$ cat src/rtl/ex_mem_stage.sv
// EX->MEM pipeline register with valid/ready handshake, stall, flush and beq/bne resolution.
// Define EX_MEM_SKID_EN to add a 1-entry skid buffer that registers in_ready.
module ex_mem_stage #(
    parameter int WORD_LENGTH = 32,
    parameter int RD_WIDTH    = 5
) (
    input  logic                   clk,
    input  logic                   reset,
    input  logic                   flush,
    input  logic                   in_valid,
    output logic                   in_ready,
    input  logic [WORD_LENGTH-1:0] alu_result,
    input  logic                   alu_zero,
    input  logic                   alu_carry,
    input  logic                   alu_negative,
    input  logic [RD_WIDTH-1:0]    in_rd,
    input  logic                   in_reg_write,
    input  logic                   in_mem_read,
    input  logic                   in_mem_write,
    input  logic [WORD_LENGTH-1:0] in_store_data,
    input  logic                   in_branch,
    input  logic                   in_bne,
    output logic                   out_valid,
    input  logic                   out_ready,
    output logic [WORD_LENGTH-1:0] out_result,
    output logic [2:0]             out_flags,
    output logic [RD_WIDTH-1:0]    out_rd,
    output logic                   out_reg_write,
    output logic                   out_mem_read,
    output logic                   out_mem_write,
    output logic [WORD_LENGTH-1:0] out_store_data,
    output logic                   branch_taken
);

    typedef struct packed {
        logic [WORD_LENGTH-1:0] result;
        logic [2:0]             flags;
        logic [RD_WIDTH-1:0]    rd;
        logic                   reg_write;
        logic                   mem_read;
        logic                   mem_write;
        logic [WORD_LENGTH-1:0] store_data;
        logic                   branch;
    } beat_t;

    beat_t in_beat;
    beat_t out_q;
    logic  valid_q;
    logic  out_space;

    // Branch decision and $zero suppression are resolved before capture.
    always_comb begin
        in_beat            = '0;
        in_beat.result     = alu_result;
        in_beat.flags      = {alu_negative, alu_carry, alu_zero};
        in_beat.rd         = in_rd;
        in_beat.reg_write  = in_reg_write & (in_rd != '0);
        in_beat.mem_read   = in_mem_read;
        in_beat.mem_write  = in_mem_write;
        in_beat.store_data = in_store_data;
        in_beat.branch     = in_branch & (alu_zero ^ in_bne);
    end

    assign out_space = ~valid_q | out_ready;

`ifdef EX_MEM_SKID_EN
    beat_t skid_q;
    logic  skid_full;

    assign in_ready = ~skid_full;

    always_ff @(posedge clk or negedge reset) begin
        if (!reset) begin
            valid_q   <= 1'b0;
            out_q     <= '0;
            skid_q    <= '0;
            skid_full <= 1'b0;
        end else if (flush) begin
            valid_q         <= 1'b0;
            out_q.reg_write <= 1'b0;
            out_q.mem_read  <= 1'b0;
            out_q.mem_write <= 1'b0;
            out_q.branch    <= 1'b0;
            skid_full       <= 1'b0;
        end else if (out_space) begin
            // A full skid has priority; in_ready was low so no new beat can arrive.
            if (skid_full) begin
                out_q     <= skid_q;
                valid_q   <= 1'b1;
                skid_full <= 1'b0;
            end else begin
                valid_q <= in_valid;
                if (in_valid) begin
                    out_q <= in_beat;
                end
            end
        end else if (in_valid && !skid_full) begin
            skid_q    <= in_beat;
            skid_full <= 1'b1;
        end
    end
`else
    assign in_ready = out_space;

    always_ff @(posedge clk or negedge reset) begin
        if (!reset) begin
            valid_q <= 1'b0;
            out_q   <= '0;
        end else if (flush) begin
            valid_q         <= 1'b0;
            out_q.reg_write <= 1'b0;
            out_q.mem_read  <= 1'b0;
            out_q.mem_write <= 1'b0;
            out_q.branch    <= 1'b0;
        end else if (in_ready) begin
            valid_q <= in_valid;
            if (in_valid) begin
                out_q <= in_beat;
            end
        end
    end
`endif

    assign out_valid      = valid_q;
    assign out_result     = out_q.result;
    assign out_flags      = out_q.flags;
    assign out_rd         = out_q.rd;
    assign out_store_data = out_q.store_data;
    assign out_reg_write  = valid_q & out_q.reg_write;
    assign out_mem_read   = valid_q & out_q.mem_read;
    assign out_mem_write  = valid_q & out_q.mem_write;
    assign branch_taken   = valid_q & out_q.branch;

endmodule

$ cat config.mk
export PLATFORM = ihp-sg13g2
export DESIGN_NAME = ex_mem_stage
export DESIGN_NICKNAME = d
export VERILOG_FILES = /design/src/rtl/ex_mem_stage.sv
export SDC_FILE = /design/constraint.sdc
export NUM_CORES = 1
export LEC_CHECK = 0
export BUFFER_PORTS_ARGS = -buffer_cell sg13g2_buf_2
export CELL_PAD_IN_SITES_DETAIL_PLACEMENT = 1
export CELL_PAD_IN_SITES_GLOBAL_PLACEMENT = 1
export CORE_UTILIZATION = 42
export CTS_CLUSTER_DIAMETER = 120
export DETAILED_ROUTE_END_ITERATION = 8
export GPL_TIMING_DRIVEN = 0
export MAX_ROUTING_LAYER = Metal4
export PLACE_DENSITY_LB_ADDON = 0.1
export SLEW_MARGIN = 20
export SYNTH_ARGS = -nofsm -noshare
export SYNTH_HDL_FRONTEND = slang
export SYNTH_SLANG_ARGS = --single-unit
$ cat constraint.sdc
create_clock -name clk -period 2.8 [get_ports clk]
set_input_delay 0.56 -clock clk [delete_from_list [all_inputs] [get_ports clk]]
set_output_delay 0.56 -clock clk [all_outputs]
set_load 0.005 [all_outputs]
# --- Word level (Yosys, flattened, before mapping) ---
# Index checks and enable logic that the tools add are counted.
op_classes:
  n_reduce_logical: 5
  div_mod_pow: 0
  order_cmp: 0
  n_shift: 0
  n_mul: 0
  muxes: 6
  n_addsub: 0
  eq_ne: 0
  bitwise: 10
op_table:
  columns: ["operator", "n"]
  rows:
  - ["two-way mux 36 bit", 2]
  - ["AND 1 bit", 6]
  - ["nonzero test 5 bit", 1]
  - ["nonzero test 2 bit", 2]
  - ["two-way mux 1 bit", 3]
  - ["two-way mux 3 bit", 1]
  - ["AND reduction 3 bit", 1]
  - ["NOT 1 bit", 2]
  - ["AND reduction 2 bit", 1]
  - ["bitwise OR 1 bit", 1]
  - ["bitwise XOR 1 bit", 1]
word_totals:
  input_bits: 82
  romBits: 0
  n_memories: 0
  output_inout_bits: 78
  word_cells: 30
  latch_bits: 0
  ram_bits: 0
  ff_bits: 77

# --- Longest topological paths before layout ---
# Gate-level depths: netlist of run 1.
logic_depth:
  depth_word: 5
  depth_mapped: 5
  mapped_depth_nobuf: 4

# --- Least setup slack after synthesis of run 1 ---
# Ideal clock, no wire load.
synth_path:
  kind: "input to output"
  startpoint: "input out_ready"
  endpoint: "output in_ready"
  arrival_time_ns: 0.759
  required_ns: 2.240
  path_slack_ns: 1.481
  path_buffers: 0
  path_stages: 2
  path_cell_list: "nor2b_2 > inv_1"
synth_between:
  elab_chain_cells: 1
synth_lines:
  columns: ["item", "line_no", "rtl"]
  rows:
  - ["from (decl)", "24", "input logic out_ready,"]
  - ["bitwise OR 1 bit", "64", "assign out_space = ~valid_q | out_ready;"]
  - ["to (decl)", "11", "output logic in_ready,"]
# Every way passes these cells.

# --- Worst setup path in the final report of run 1 ---
layout_path:
  startpoint: "input in_valid"
  endpoint: "register out_q (netlist bit out_flags[0])"
layout_between:
  elab_chain_cells: 1
layout_lines:
  columns: ["item", "line_no", "rtl"]
  rows:
  - ["from (decl)", "10", "input logic in_valid,"]
  - ["AND reduction 3 bit (no source line)", null, null]
  - ["to (signal assigned)", "118", "out_q <= in_beat;"]
  - ["to (decl)", "47", "beat_t out_q;"]
# Every way passes these cells.
# A chain may end at the register's enable or synchronous reset.

==> flow_summary.rst, run 1 <==
.. list-table::
   :header-rows: 1

   * - Metric
     - Value
   * - Result of the run
     - finished with violations
   * - Violated checks
     - max-fanout violations
   * - Category of the most critical setup path
     - input port to flop
   * - Total Metal3 wirelength after detailed routing
     - 5400 um
   * - Clock buffer depth
     - 2
   * - Setup Viol. Count Final
     - 0
   * - Wire length of the first global-routing pass
     - 19400 um
   * - Leading cell types in the layout, fill and taps excluded
     - 159 x sg13g2_buf_2, 94 x sg13g2_buf_1, 77 x sg13g2_dfrbpq_1, 72 x sg13g2_mux2_1, 16 x sg13g2_buf_8
   * - Clock tree from TritonCTS
     - built
   * - Total Wirelength
     - 13000 um
   * - Floorplan Core Area
     - 14200 um2
   * - Antenna viol nets, final
     - 0
   * - Post-synthesis instance total
     - 255
   * - # Taps
     - 0
   * - Number of hold buffers added after CTS
     - 0
   * - Critical path endpoint category
     - flop
   * - Arrival time reported for the critical path endpoint
     - 2.06 ns
   * - CTS buffer count
     - 17
   * - Initial antenna violation count
     - 0
   * - Overall overflow remaining after global route
     - 0
   * - Cell area after synthesis
     - 6210 um2
   * - Final count of pins violating max slew
     - 0
   * - DRC violation count after routing
     - 0
   * - Core Rows
     - 31
   * - Reg power frac
     - 0.600
   * - Routed Metal4 length
     - 25 um
   * - Ranking of synthesized cells by area
     - sg13g2_dfrbpq_1 61%, sg13g2_mux2_1 21%, sg13g2_buf_1 8.4%
   * - Total vias in the final route
     - 2262
   * - Finished layout cell area
     - 8220 um2
   * - Setup TNS
     - 0 ns
   * - Commonest non-fill, non-tap cell in the layout
     - sg13g2_buf_2
   * - Design Power
     - 2.90 mW
   * - Peak clock frequency supported by timing
     - 539 MHz
   * - Unrepaired setup endpoints after global routing
     - no
   * - Proportion of netlist area held by the largest area contributor
     - 0.607
   * - Overall fraction of global-route tracks in use
     - 0.101
   * - Static leakage power
     - 402 nW
   * - Pin count of the biggest net entering global routing
     - 17
   * - Die H
     - 157 um
   * - Highest-delay cell along the critical path
     - sg13g2_buf_1
   * - Finished Layout Cells
     - 456
   * - Port Buffers
     - 159
   * - Setup crit start kind
     - input port
   * - Minimum period implied by the final worst setup slack
     - 1.86 ns
   * - Post-CTS setup buffers
     - 0
   * - HPWL after detailed placement
     - 10700 um
   * - Combinational Power Share
     - 0.151
   * - Tcrit/Tclk final
     - 0.663
   * - Number of levels the H-tree was split into
     - 4
   * - Synthesized area per cell
     - 24.4 um2
   * - Total number of yosys warnings
     - 1
   * - Number of placed instances with taps included
     - 436
   * - Cell area after placement
     - 7810 um2
   * - Clock-pin slew reported for the worst setup and hold paths after clock tree synthesis
     - 0.03 ns
   * - Net switching power
     - 488 uW
   * - Power density over the cells
     - 352 nW/um2
   * - Final net count
     - 537
   * - Peak supply drop
     - 4370 uV
   * - Total nets after synthesis
     - 337
   * - Max-fanout violation count
     - 1
   * - Sequential element share of the synthesized area
     - 0.607
   * - Distinct cell type count after synthesis
     - 16
   * - Fill cells
     - 874
   * - Final weighted congestion in routability-driven placement
     - 0.664
   * - Yosys top cell by area
     - sg13g2_dfrbpq_1
   * - Average wire per standard cell
     - 28.6 um
   * - Cell breakdown of the critical path
     - buf_2 -> inv_2 -> nor3_2 -> buf_16 -> buf_1 -> buf_16 -> buf_1 -> mux2_1
   * - Clock root buffer master
     - sg13g2_buf_4
   * - Number of gates given a new drive strength after cts
     - 0
   * - Number of sinks handled by clock tree synthesis
     - 77
   * - Clock Skews
     - 0.00360 ns
   * - Final hold vios
     - 0
   * - Cell-internal power
     - 2.41 mW
   * - Slowest Stage Delay on Critical Path
     - 0.43 ns
   * - Pin slew with the least headroom to its limit
     - 0.550 ns
   * - Initial detailed-routing violation count
     - 72
   * - Number of global-route vias before repair
     - 2691
   * - Initial standard-cell utilization of the core
     - 0.438
   * - Per-cell via count in the routed design
     - 4.96
   * - Switching share of power
     - 0.168
   * - Die X
     - 157 um
   * - Source-to-sink clock delay at the later pin of the worst-skew pair
     - 0.33 ns
   * - Portion of total power attributed to the clock network
     - 0.248
   * - Critical path required time
     - 3.01 ns
   * - Ratio of cells with drive above 1 in the final layout
     - 0.410
   * - Synthesis-to-layout area growth
     - 32.4%
   * - Post-synthesis register bit count
     - 77
   * - Die outline area
     - 24500 um2
   * - Class of the worst hold path
     - flop to flop
   * - Wl on Metal2
     - 7610 um
   * - Number of violations of the max-capacitance limit
     - 0
   * - Headroom to the max-slew limit
     - 0.780
   * - Final design utilization
     - 0.580
   * - Antenna diode instance count
     - 0
   * - Number of optimization iterations in the first detailed-route pass
     - 4
   * - Worst-path maximum fanout
     - 8
   * - I/O pin count
     - 160
sequential cells by signal, summed over array words and instances, names as in the netlist:
| name | cells |
|---|---|
| out_flags | 3 |
| out_valid | 1 |
| out_result | 32 |
| out_q | 4 |
| out_rd | 5 |
| out_store_data | 32 |
routing by layer:
layer,global-route usage,share of wire
Metal5,-,0
Metal4,0,0.0019
Metal2,0.188,0.58
Metal3,0.111,0.41
cells in the mapped netlist:
cell / count
sg13g2_inv_2: 1
sg13g2_nor2b_2: 1
sg13g2_inv_1: 2
sg13g2_nor3_2: 1
sg13g2_dfrbpq_1: 77
sg13g2_o21ai_1: 5
sg13g2_nor4_1: 1
sg13g2_mux2_1: 72
sg13g2_nand3_1: 2
sg13g2_buf_16: 8
sg13g2_a21oi_1: 4
sg13g2_and2_1: 4
sg13g2_buf_1: 72
sg13g2_nand4_1: 2
sg13g2_xor2_1: 1
sg13g2_nor2b_1: 2
path summary, 6_finish.rpt:
| check | start | endpoint | slack (ns) | cells past startpoint |
|---|---|---|---|---|
| worst max register to register | out_valid$_DFFE_PN0P_ | out_flags[0]$_DFFE_PN0P_ | 1.01 | 7 |
| worst min-delay path | out_q[33]$_DFFE_PN0P_ | out_q[33]$_DFFE_PN0P_ | 0.30 | 2 |
| min in group asynchronous | reset | out_result[26]$_DFFE_PN0P_ | 0.70 | 3 |
| worst max-delay path | in_valid | out_flags[0]$_DFFE_PN0P_ | 0.94 | 8 |
| max in group asynchronous | reset | out_store_data[19]$_DFFE_PN0P_ | 1.51 | 5 |
| worst min register to register | out_q[33]$_DFFE_PN0P_ | out_q[33]$_DFFE_PN0P_ | 0.30 | 2 |
power groups by stage:
stage          Combinational (mW)  Sequential [mW]  Clock, mW
2_1_floorplan               0.226             1.73          0
3_3_place_gp                0.429             1.75          0
3_5_place_dp                0.449             1.75          0
4_1_cts                     0.451             1.74      0.735
5_1_grt                     0.483             1.75      0.781
6_report                    0.439             1.74      0.719
area by class of cell:
type / count / area [um2] / share of cell area
clock inverter: 3 / 16.3 / 0.00199
buffer: 80 / 885 / 0.108
timing repair buffer: 181 / 1600 / 0.195
clock buffer: 17 / 392 / 0.0477
multi-input combinational: 95 / 1540 / 0.187
inverter: 3 / 18.1 / 0.00221
sequential: 77 / 3770 / 0.459
cell families after synthesis:
logic type | count (synthesis) | share of synthesized area
AND/OR/NAND/NOR | 13 | 0.0216
AO/OA/AOI/OAI | 9 | 0.0131
buffers and inverters | 83 | 0.145
multiplexers | 72 | 0.210
XOR/XNOR | 1 | 0.00234
flip-flops | 77 | 0.607
metrics by stage:
stage / hold WS (ns) / setup slack (ns)
after CTS: 0.304 / 0.912
after global placement: 0.293 / 1.02
after floorplan: 0.273 / 1.48
final: 0.302 / 0.944
after detailed placement: 0.295 / 0.575
after global routing: 0.323 / 0.851
critical path, delay by kind of cell:
| family | cells | cell delay (ns) |
|---|---|---|
| buf+inv | 6 | 1.11 |
| mux | 1 | 0.22 |
| simple gates | 1 | 0.17 |
(Power assumes the default switching activity.)
==> run 2, diff against run 1 <==
--- a/config.mk
+++ b/config.mk
@@ -5,10 +5,11 @@
 export SDC_FILE = /design/constraint.sdc
 export NUM_CORES = 1
 export LEC_CHECK = 0
+export ABC_AREA = 1
 export BUFFER_PORTS_ARGS = -buffer_cell sg13g2_buf_2
 export CELL_PAD_IN_SITES_DETAIL_PLACEMENT = 1
 export CELL_PAD_IN_SITES_GLOBAL_PLACEMENT = 1
-export CORE_UTILIZATION = 42
+export CORE_UTILIZATION = 37
 export CTS_CLUSTER_DIAMETER = 120
 export DETAILED_ROUTE_END_ITERATION = 8
 export GPL_TIMING_DRIVEN = 0
==> constraint.sdc (replaced) <==
create_clock -name clk -period 1.8 [get_ports clk]
set_input_delay 0.36 -clock clk [delete_from_list [all_inputs] [get_ports clk]]
set_output_delay 0.36 -clock clk [all_outputs]
set_load 0.005 [all_outputs]
==> run 2 against run 1 <==
Compared with the run above:
- the run still ends with max-fanout violations unresolved
- highest routed layer unchanged
- final cell count up 38%
- combinational power up 35%
- largest power group unchanged
- largest cell class unchanged
- die area up 13%
- total power up 51%
- utilization down 7.6 points
- first-iteration DRC count up 53%
- critical path depth up 1
- setup slack worse by 0.71 ns
==> flow_summary.rst, run 2 <==
.. list-table::
   :header-rows: 1

   * - Metric
     - Value
   * - Result of the run
     - finished with violations (unchanged)
   * - Violated checks
     - max-fanout violations (unchanged)
   * - Setup Viol. Count Final
     - 0 (unchanged)
   * - Final weighted congestion in routability-driven placement
     - 0.688 (was 0.664)
   * - DRC violation count after routing
     - 0 (unchanged)
   * - Synthesized area per cell
     - 15.3 um2 (was 24.4 um2)
   * - HPWL after detailed placement
     - 12300 um (was 10700 um)
   * - Clock root buffer master
     - sg13g2_buf_4 (unchanged)
   * - Core Rows
     - 34 (was 31)
   * - Class of the worst hold path
     - input port to flop (was flop to flop)
   * - Floorplan Core Area
     - 16800 um2 (was 14200 um2)
   * - Most frequent cell after synthesis
     - sg13g2_nand2_1 (was sg13g2_dfrbpq_1)
   * - Overall fraction of global-route tracks in use
     - 0.105 (was 0.101)
   * - Average wire per standard cell
     - 24.1 um (was 28.6 um)
   * - Ratio of cells with drive above 1 in the final layout
     - 0.312 (was 0.410)
   * - Hold Path Cell Cnt
     - 2 (unchanged)
   * - Clock Skews
     - 0.00329 ns (was 0.00360 ns)
   * - Switching share of power
     - 0.181 (was 0.168)
   * - Design Power
     - 4.39 mW (was 2.90 mW)
   * - Pin slew with the least headroom to its limit
     - 0.265 ns (was 0.550 ns)
   * - Die outline area
     - 27800 um2 (was 24500 um2)
   * - Initial antenna violation count
     - 0 (unchanged)
   * - Clock buffer depth
     - 2 (unchanged)
   * - Ranking of synthesized cells by area
     - sg13g2_dfrbpq_1 59%, sg13g2_o21ai_1 10%, sg13g2_nand2_1 9.8% (was sg13g2_dfrbpq_1 61%, sg13g2_mux2_1 21%, sg13g2_buf_1 8.4%)
   * - Synthesis-to-layout area growth
     - 32.2% (was 32.4%)
   * - Proportion of netlist area held by the largest area contributor
     - 0.587 (was 0.607)
   * - Initial standard-cell utilization of the core
     - 0.381 (was 0.438)
   * - Total vias in the final route
     - 2984 (was 2262)
   * - Worst hold path endpoint
     - out_valid$_DFFE_PN0P_ (was out_q[33]$_DFFE_PN0P_)
   * - Portion of total power attributed to the clock network
     - 0.258 (was 0.248)
   * - Minimum period implied by the final worst setup slack
     - 1.57 ns
   * - Setup crit start kind
     - flop (was input port)
   * - Number of optimization iterations in the first detailed-route pass
     - 4 (unchanged)
   * - Cell-internal power
     - 3.59 mW (was 2.41 mW)
   * - Peak supply drop
     - 5210 uV (was 4370 uV)
   * - Clock-pin slew reported for the worst setup and hold paths after clock tree synthesis
     - 0.03 ns (about the same)
   * - Number of violations of the max-capacitance limit
     - 0 (unchanged)
   * - Number of placed instances with taps included
     - 608 (was 436)
   * - CTS buffer count
     - 17 (unchanged)
   * - Total Wirelength
     - 15200 um (was 13000 um)
   * - Clock tree from TritonCTS
     - built (unchanged)
   * - Total nets after synthesis
     - 501 (was 337)
   * - Wire length of the first global-routing pass
     - 23300 um (was 19400 um)
   * - Max-fanout violation count
     - 1 (unchanged)
   * - Yosys top cell by area
     - sg13g2_dfrbpq_1 (unchanged)
   * - Final net count
     - 709 (was 537)
   * - Worst-path maximum fanout
     - 8 (unchanged)
   * - Combinational Power Share
     - 0.135 (was 0.151)
   * - I/O pin count
     - 160 (unchanged)
   * - Reg power frac
     - 0.607 (was 0.600)
   * - Antenna viol nets, final
     - 0 (unchanged)
   * - Commonest non-fill, non-tap cell in the layout
     - sg13g2_buf_2 (unchanged)
   * - Final hold vios
     - 0 (unchanged)
   * - Tcrit/Tclk final
     - 0.871
   * - Most common library cells after synthesis
     - 87 x sg13g2_nand2_1, 80 x sg13g2_inv_1, 77 x sg13g2_dfrbpq_1 (was 77 x sg13g2_dfrbpq_1, 72 x sg13g2_buf_1, 72 x sg13g2_mux2_1)
   * - # Taps
     - 0 (unchanged)
   * - Worst min-delay path startpoint
     - flush (was out_q[33]$_DFFE_PN0P_)
   * - Post-synthesis instance total
     - 419 (was 255)
   * - Number of global-route vias before repair
     - 3465 (was 2691)
   * - R2R setup slack
     - 0.23 ns (was 1.01 ns)
   * - Number of levels the H-tree was split into
     - 4 (unchanged)
   * - Category of the most critical setup path
     - flop to flop (was input port to flop)
   * - Leading cell types in the layout, fill and taps excluded
     - 169 x sg13g2_buf_2, 101 x sg13g2_buf_1, 87 x sg13g2_nand2_1, 83 x sg13g2_inv_1, 77 x sg13g2_dfrbpq_1 (was 159 x sg13g2_buf_2, 94 x sg13g2_buf_1, 77 x sg13g2_dfrbpq_1, 72 x sg13g2_mux2_1, 16 x sg13g2_buf_8)
   * - Final count of pins violating max slew
     - 0 (unchanged)
   * - Arrival time reported for the critical path endpoint
     - 1.78 ns (was 2.06 ns)
   * - Post-synthesis register bit count
     - 77 (unchanged)
   * - Source-to-sink clock delay at the later pin of the worst-skew pair
     - 0.33 ns (about the same)
   * - Power density over the cells
     - 516 nW/um2 (was 352 nW/um2)
   * - Number of hold buffers added after CTS
     - 0 (unchanged)
   * - Unrepaired setup endpoints after global routing
     - no (unchanged)
   * - Initial detailed-routing violation count
     - 110 (was 72)
   * - Die H
     - 167 um (was 157 um)
   * - Final design utilization
     - 0.504 (was 0.580)
   * - Prevailing post-synth register cell
     - sg13g2_dfrbpq_1 (unchanged)
   * - Peak clock frequency supported by timing
     - 638 MHz
   * - Per-cell via count in the routed design
     - 4.75 (was 4.96)
   * - Die X
     - 167 um (was 157 um)
   * - Cell area after synthesis
     - 6420 um2 (was 6210 um2)
   * - Headroom to the max-slew limit
     - 0.894 (was 0.780)
   * - Finished Layout Cells
     - 628 (was 456)
   * - Number of sinks handled by clock tree synthesis
     - 77 (unchanged)
   * - Sequential element share of the synthesized area
     - 0.587 (was 0.607)
   * - Post-CTS setup buffers
     - 0 (unchanged)
   * - Reg2reg path depth
     - 9 (was 7)
   * - Pin count of the biggest net entering global routing
     - 17 (unchanged)
   * - R2R Path Start
     - out_valid$_DFFE_PN0P_ (unchanged)
   * - Critical path endpoint category
     - flop (unchanged)
   * - Antenna diode instance count
     - 0 (unchanged)
   * - Overall overflow remaining after global route
     - 0 (unchanged)
   * - Static leakage power
     - 511 nW (was 402 nW)
   * - Distinct cell type count after synthesis
     - 15 (was 16)
   * - Net switching power
     - 795 uW (was 488 uW)
   * - Critical path required time
     - 2.01 ns (was 3.01 ns)
   * - Port Buffers
     - 159 (unchanged)
   * - Total number of yosys warnings
     - 1 (unchanged)
   * - Worst reg2reg endpoint
     - out_rd[1]$_DFFE_PN0P_ (was out_flags[0]$_DFFE_PN0P_)
   * - Number of gates given a new drive strength after cts
     - 0 (unchanged)
   * - Setup TNS
     - 0 ns (unchanged)
run 2: logic make-up after synthesis:
family / count (synthesis) / synth area share
buffers and inverters: 168 / 0.191
AND/OR/NAND/NOR: 99 / 0.115
flip-flops: 77 / 0.587
XOR/XNOR: 1 / 0.00226
AO/OA/AOI/OAI: 74 / 0.105
run 2: layout make-up:
| class | instances | area, um2 |
|---|---|---|
| buffer | 88 | 791 |
| clock buffer | 17 | 392 |
| clock inverter | 3 | 16.3 |
| fill | 1234 | 8350 |
| inverter | 80 | 435 |
| multi-input combinational | 174 | 1420 |
| sequential | 77 | 3770 |
| timing repair buffer | 189 | 1660 |
run 2: worst max-delay path by stage:
stage                          start                         end  slack, ns  cells after the start
2_1_floorplan              out_ready    out_flags[0]$_DFFE_PN0P_       0.87                      7
3_3_place_gp                   reset  out_result[26]$_DFFE_PN0P_       0.17                      1
3_5_place_dp               out_ready    out_flags[1]$_DFFE_PN0P_      -0.10                     11
4_1_cts        out_valid$_DFFE_PN0P_       out_rd[1]$_DFFE_PN0P_       0.06                      9
5_1_grt        out_valid$_DFFE_PN0P_   out_result[8]$_DFFE_PN0P_       0.08                      9
6_report       out_valid$_DFFE_PN0P_       out_rd[1]$_DFFE_PN0P_       0.23                      9
run 2: critical path, stage by stage (launching register included):
cell,delay (ns)
sg13g2_dfrbpq_1,0.26
sg13g2_nand2_2,0.13
sg13g2_nand2_2,0.07
sg13g2_buf_8,0.08
sg13g2_buf_1,0.23
sg13g2_buf_16,0.14
sg13g2_buf_2,0.15
sg13g2_buf_8,0.11
sg13g2_buf_1,0.18
sg13g2_o21ai_1,0.10
run 2: power groups by stage:
stage | Combinational [mW] | Clock [mW] | Sequential (mW)
2_1_floorplan | 0.274 | 0 | 2.66
3_3_place_gp | 0.577 | 0 | 2.68
3_5_place_dp | 0.608 | 0 | 2.68
4_1_cts | 0.611 | 1.16 | 2.66
5_1_grt | 0.672 | 1.23 | 2.68
6_report | 0.594 | 1.13 | 2.66
run 2: layer usage:
metal / GRT usage / vias up / routed length [um]
Metal3: 0.119 / 8 / 6660
Metal2: 0.193 / 1298 / 8490
Metal5: - / - / 0
Metal1: - / 1678 / -
Metal4: 0 / 0 / 16
run 2: through the flow:
step           hold slack (ns)  area, um2  setup slack (ns)
2_1_floorplan            0.264       6420             0.867
5_1_grt                  0.155       8490            0.0810
3_3_place_gp             0.276       7870             0.173
6_report                 0.184       8490             0.233
4_1_cts                  0.170       8490            0.0568
3_5_place_dp             0.280       8080            -0.101
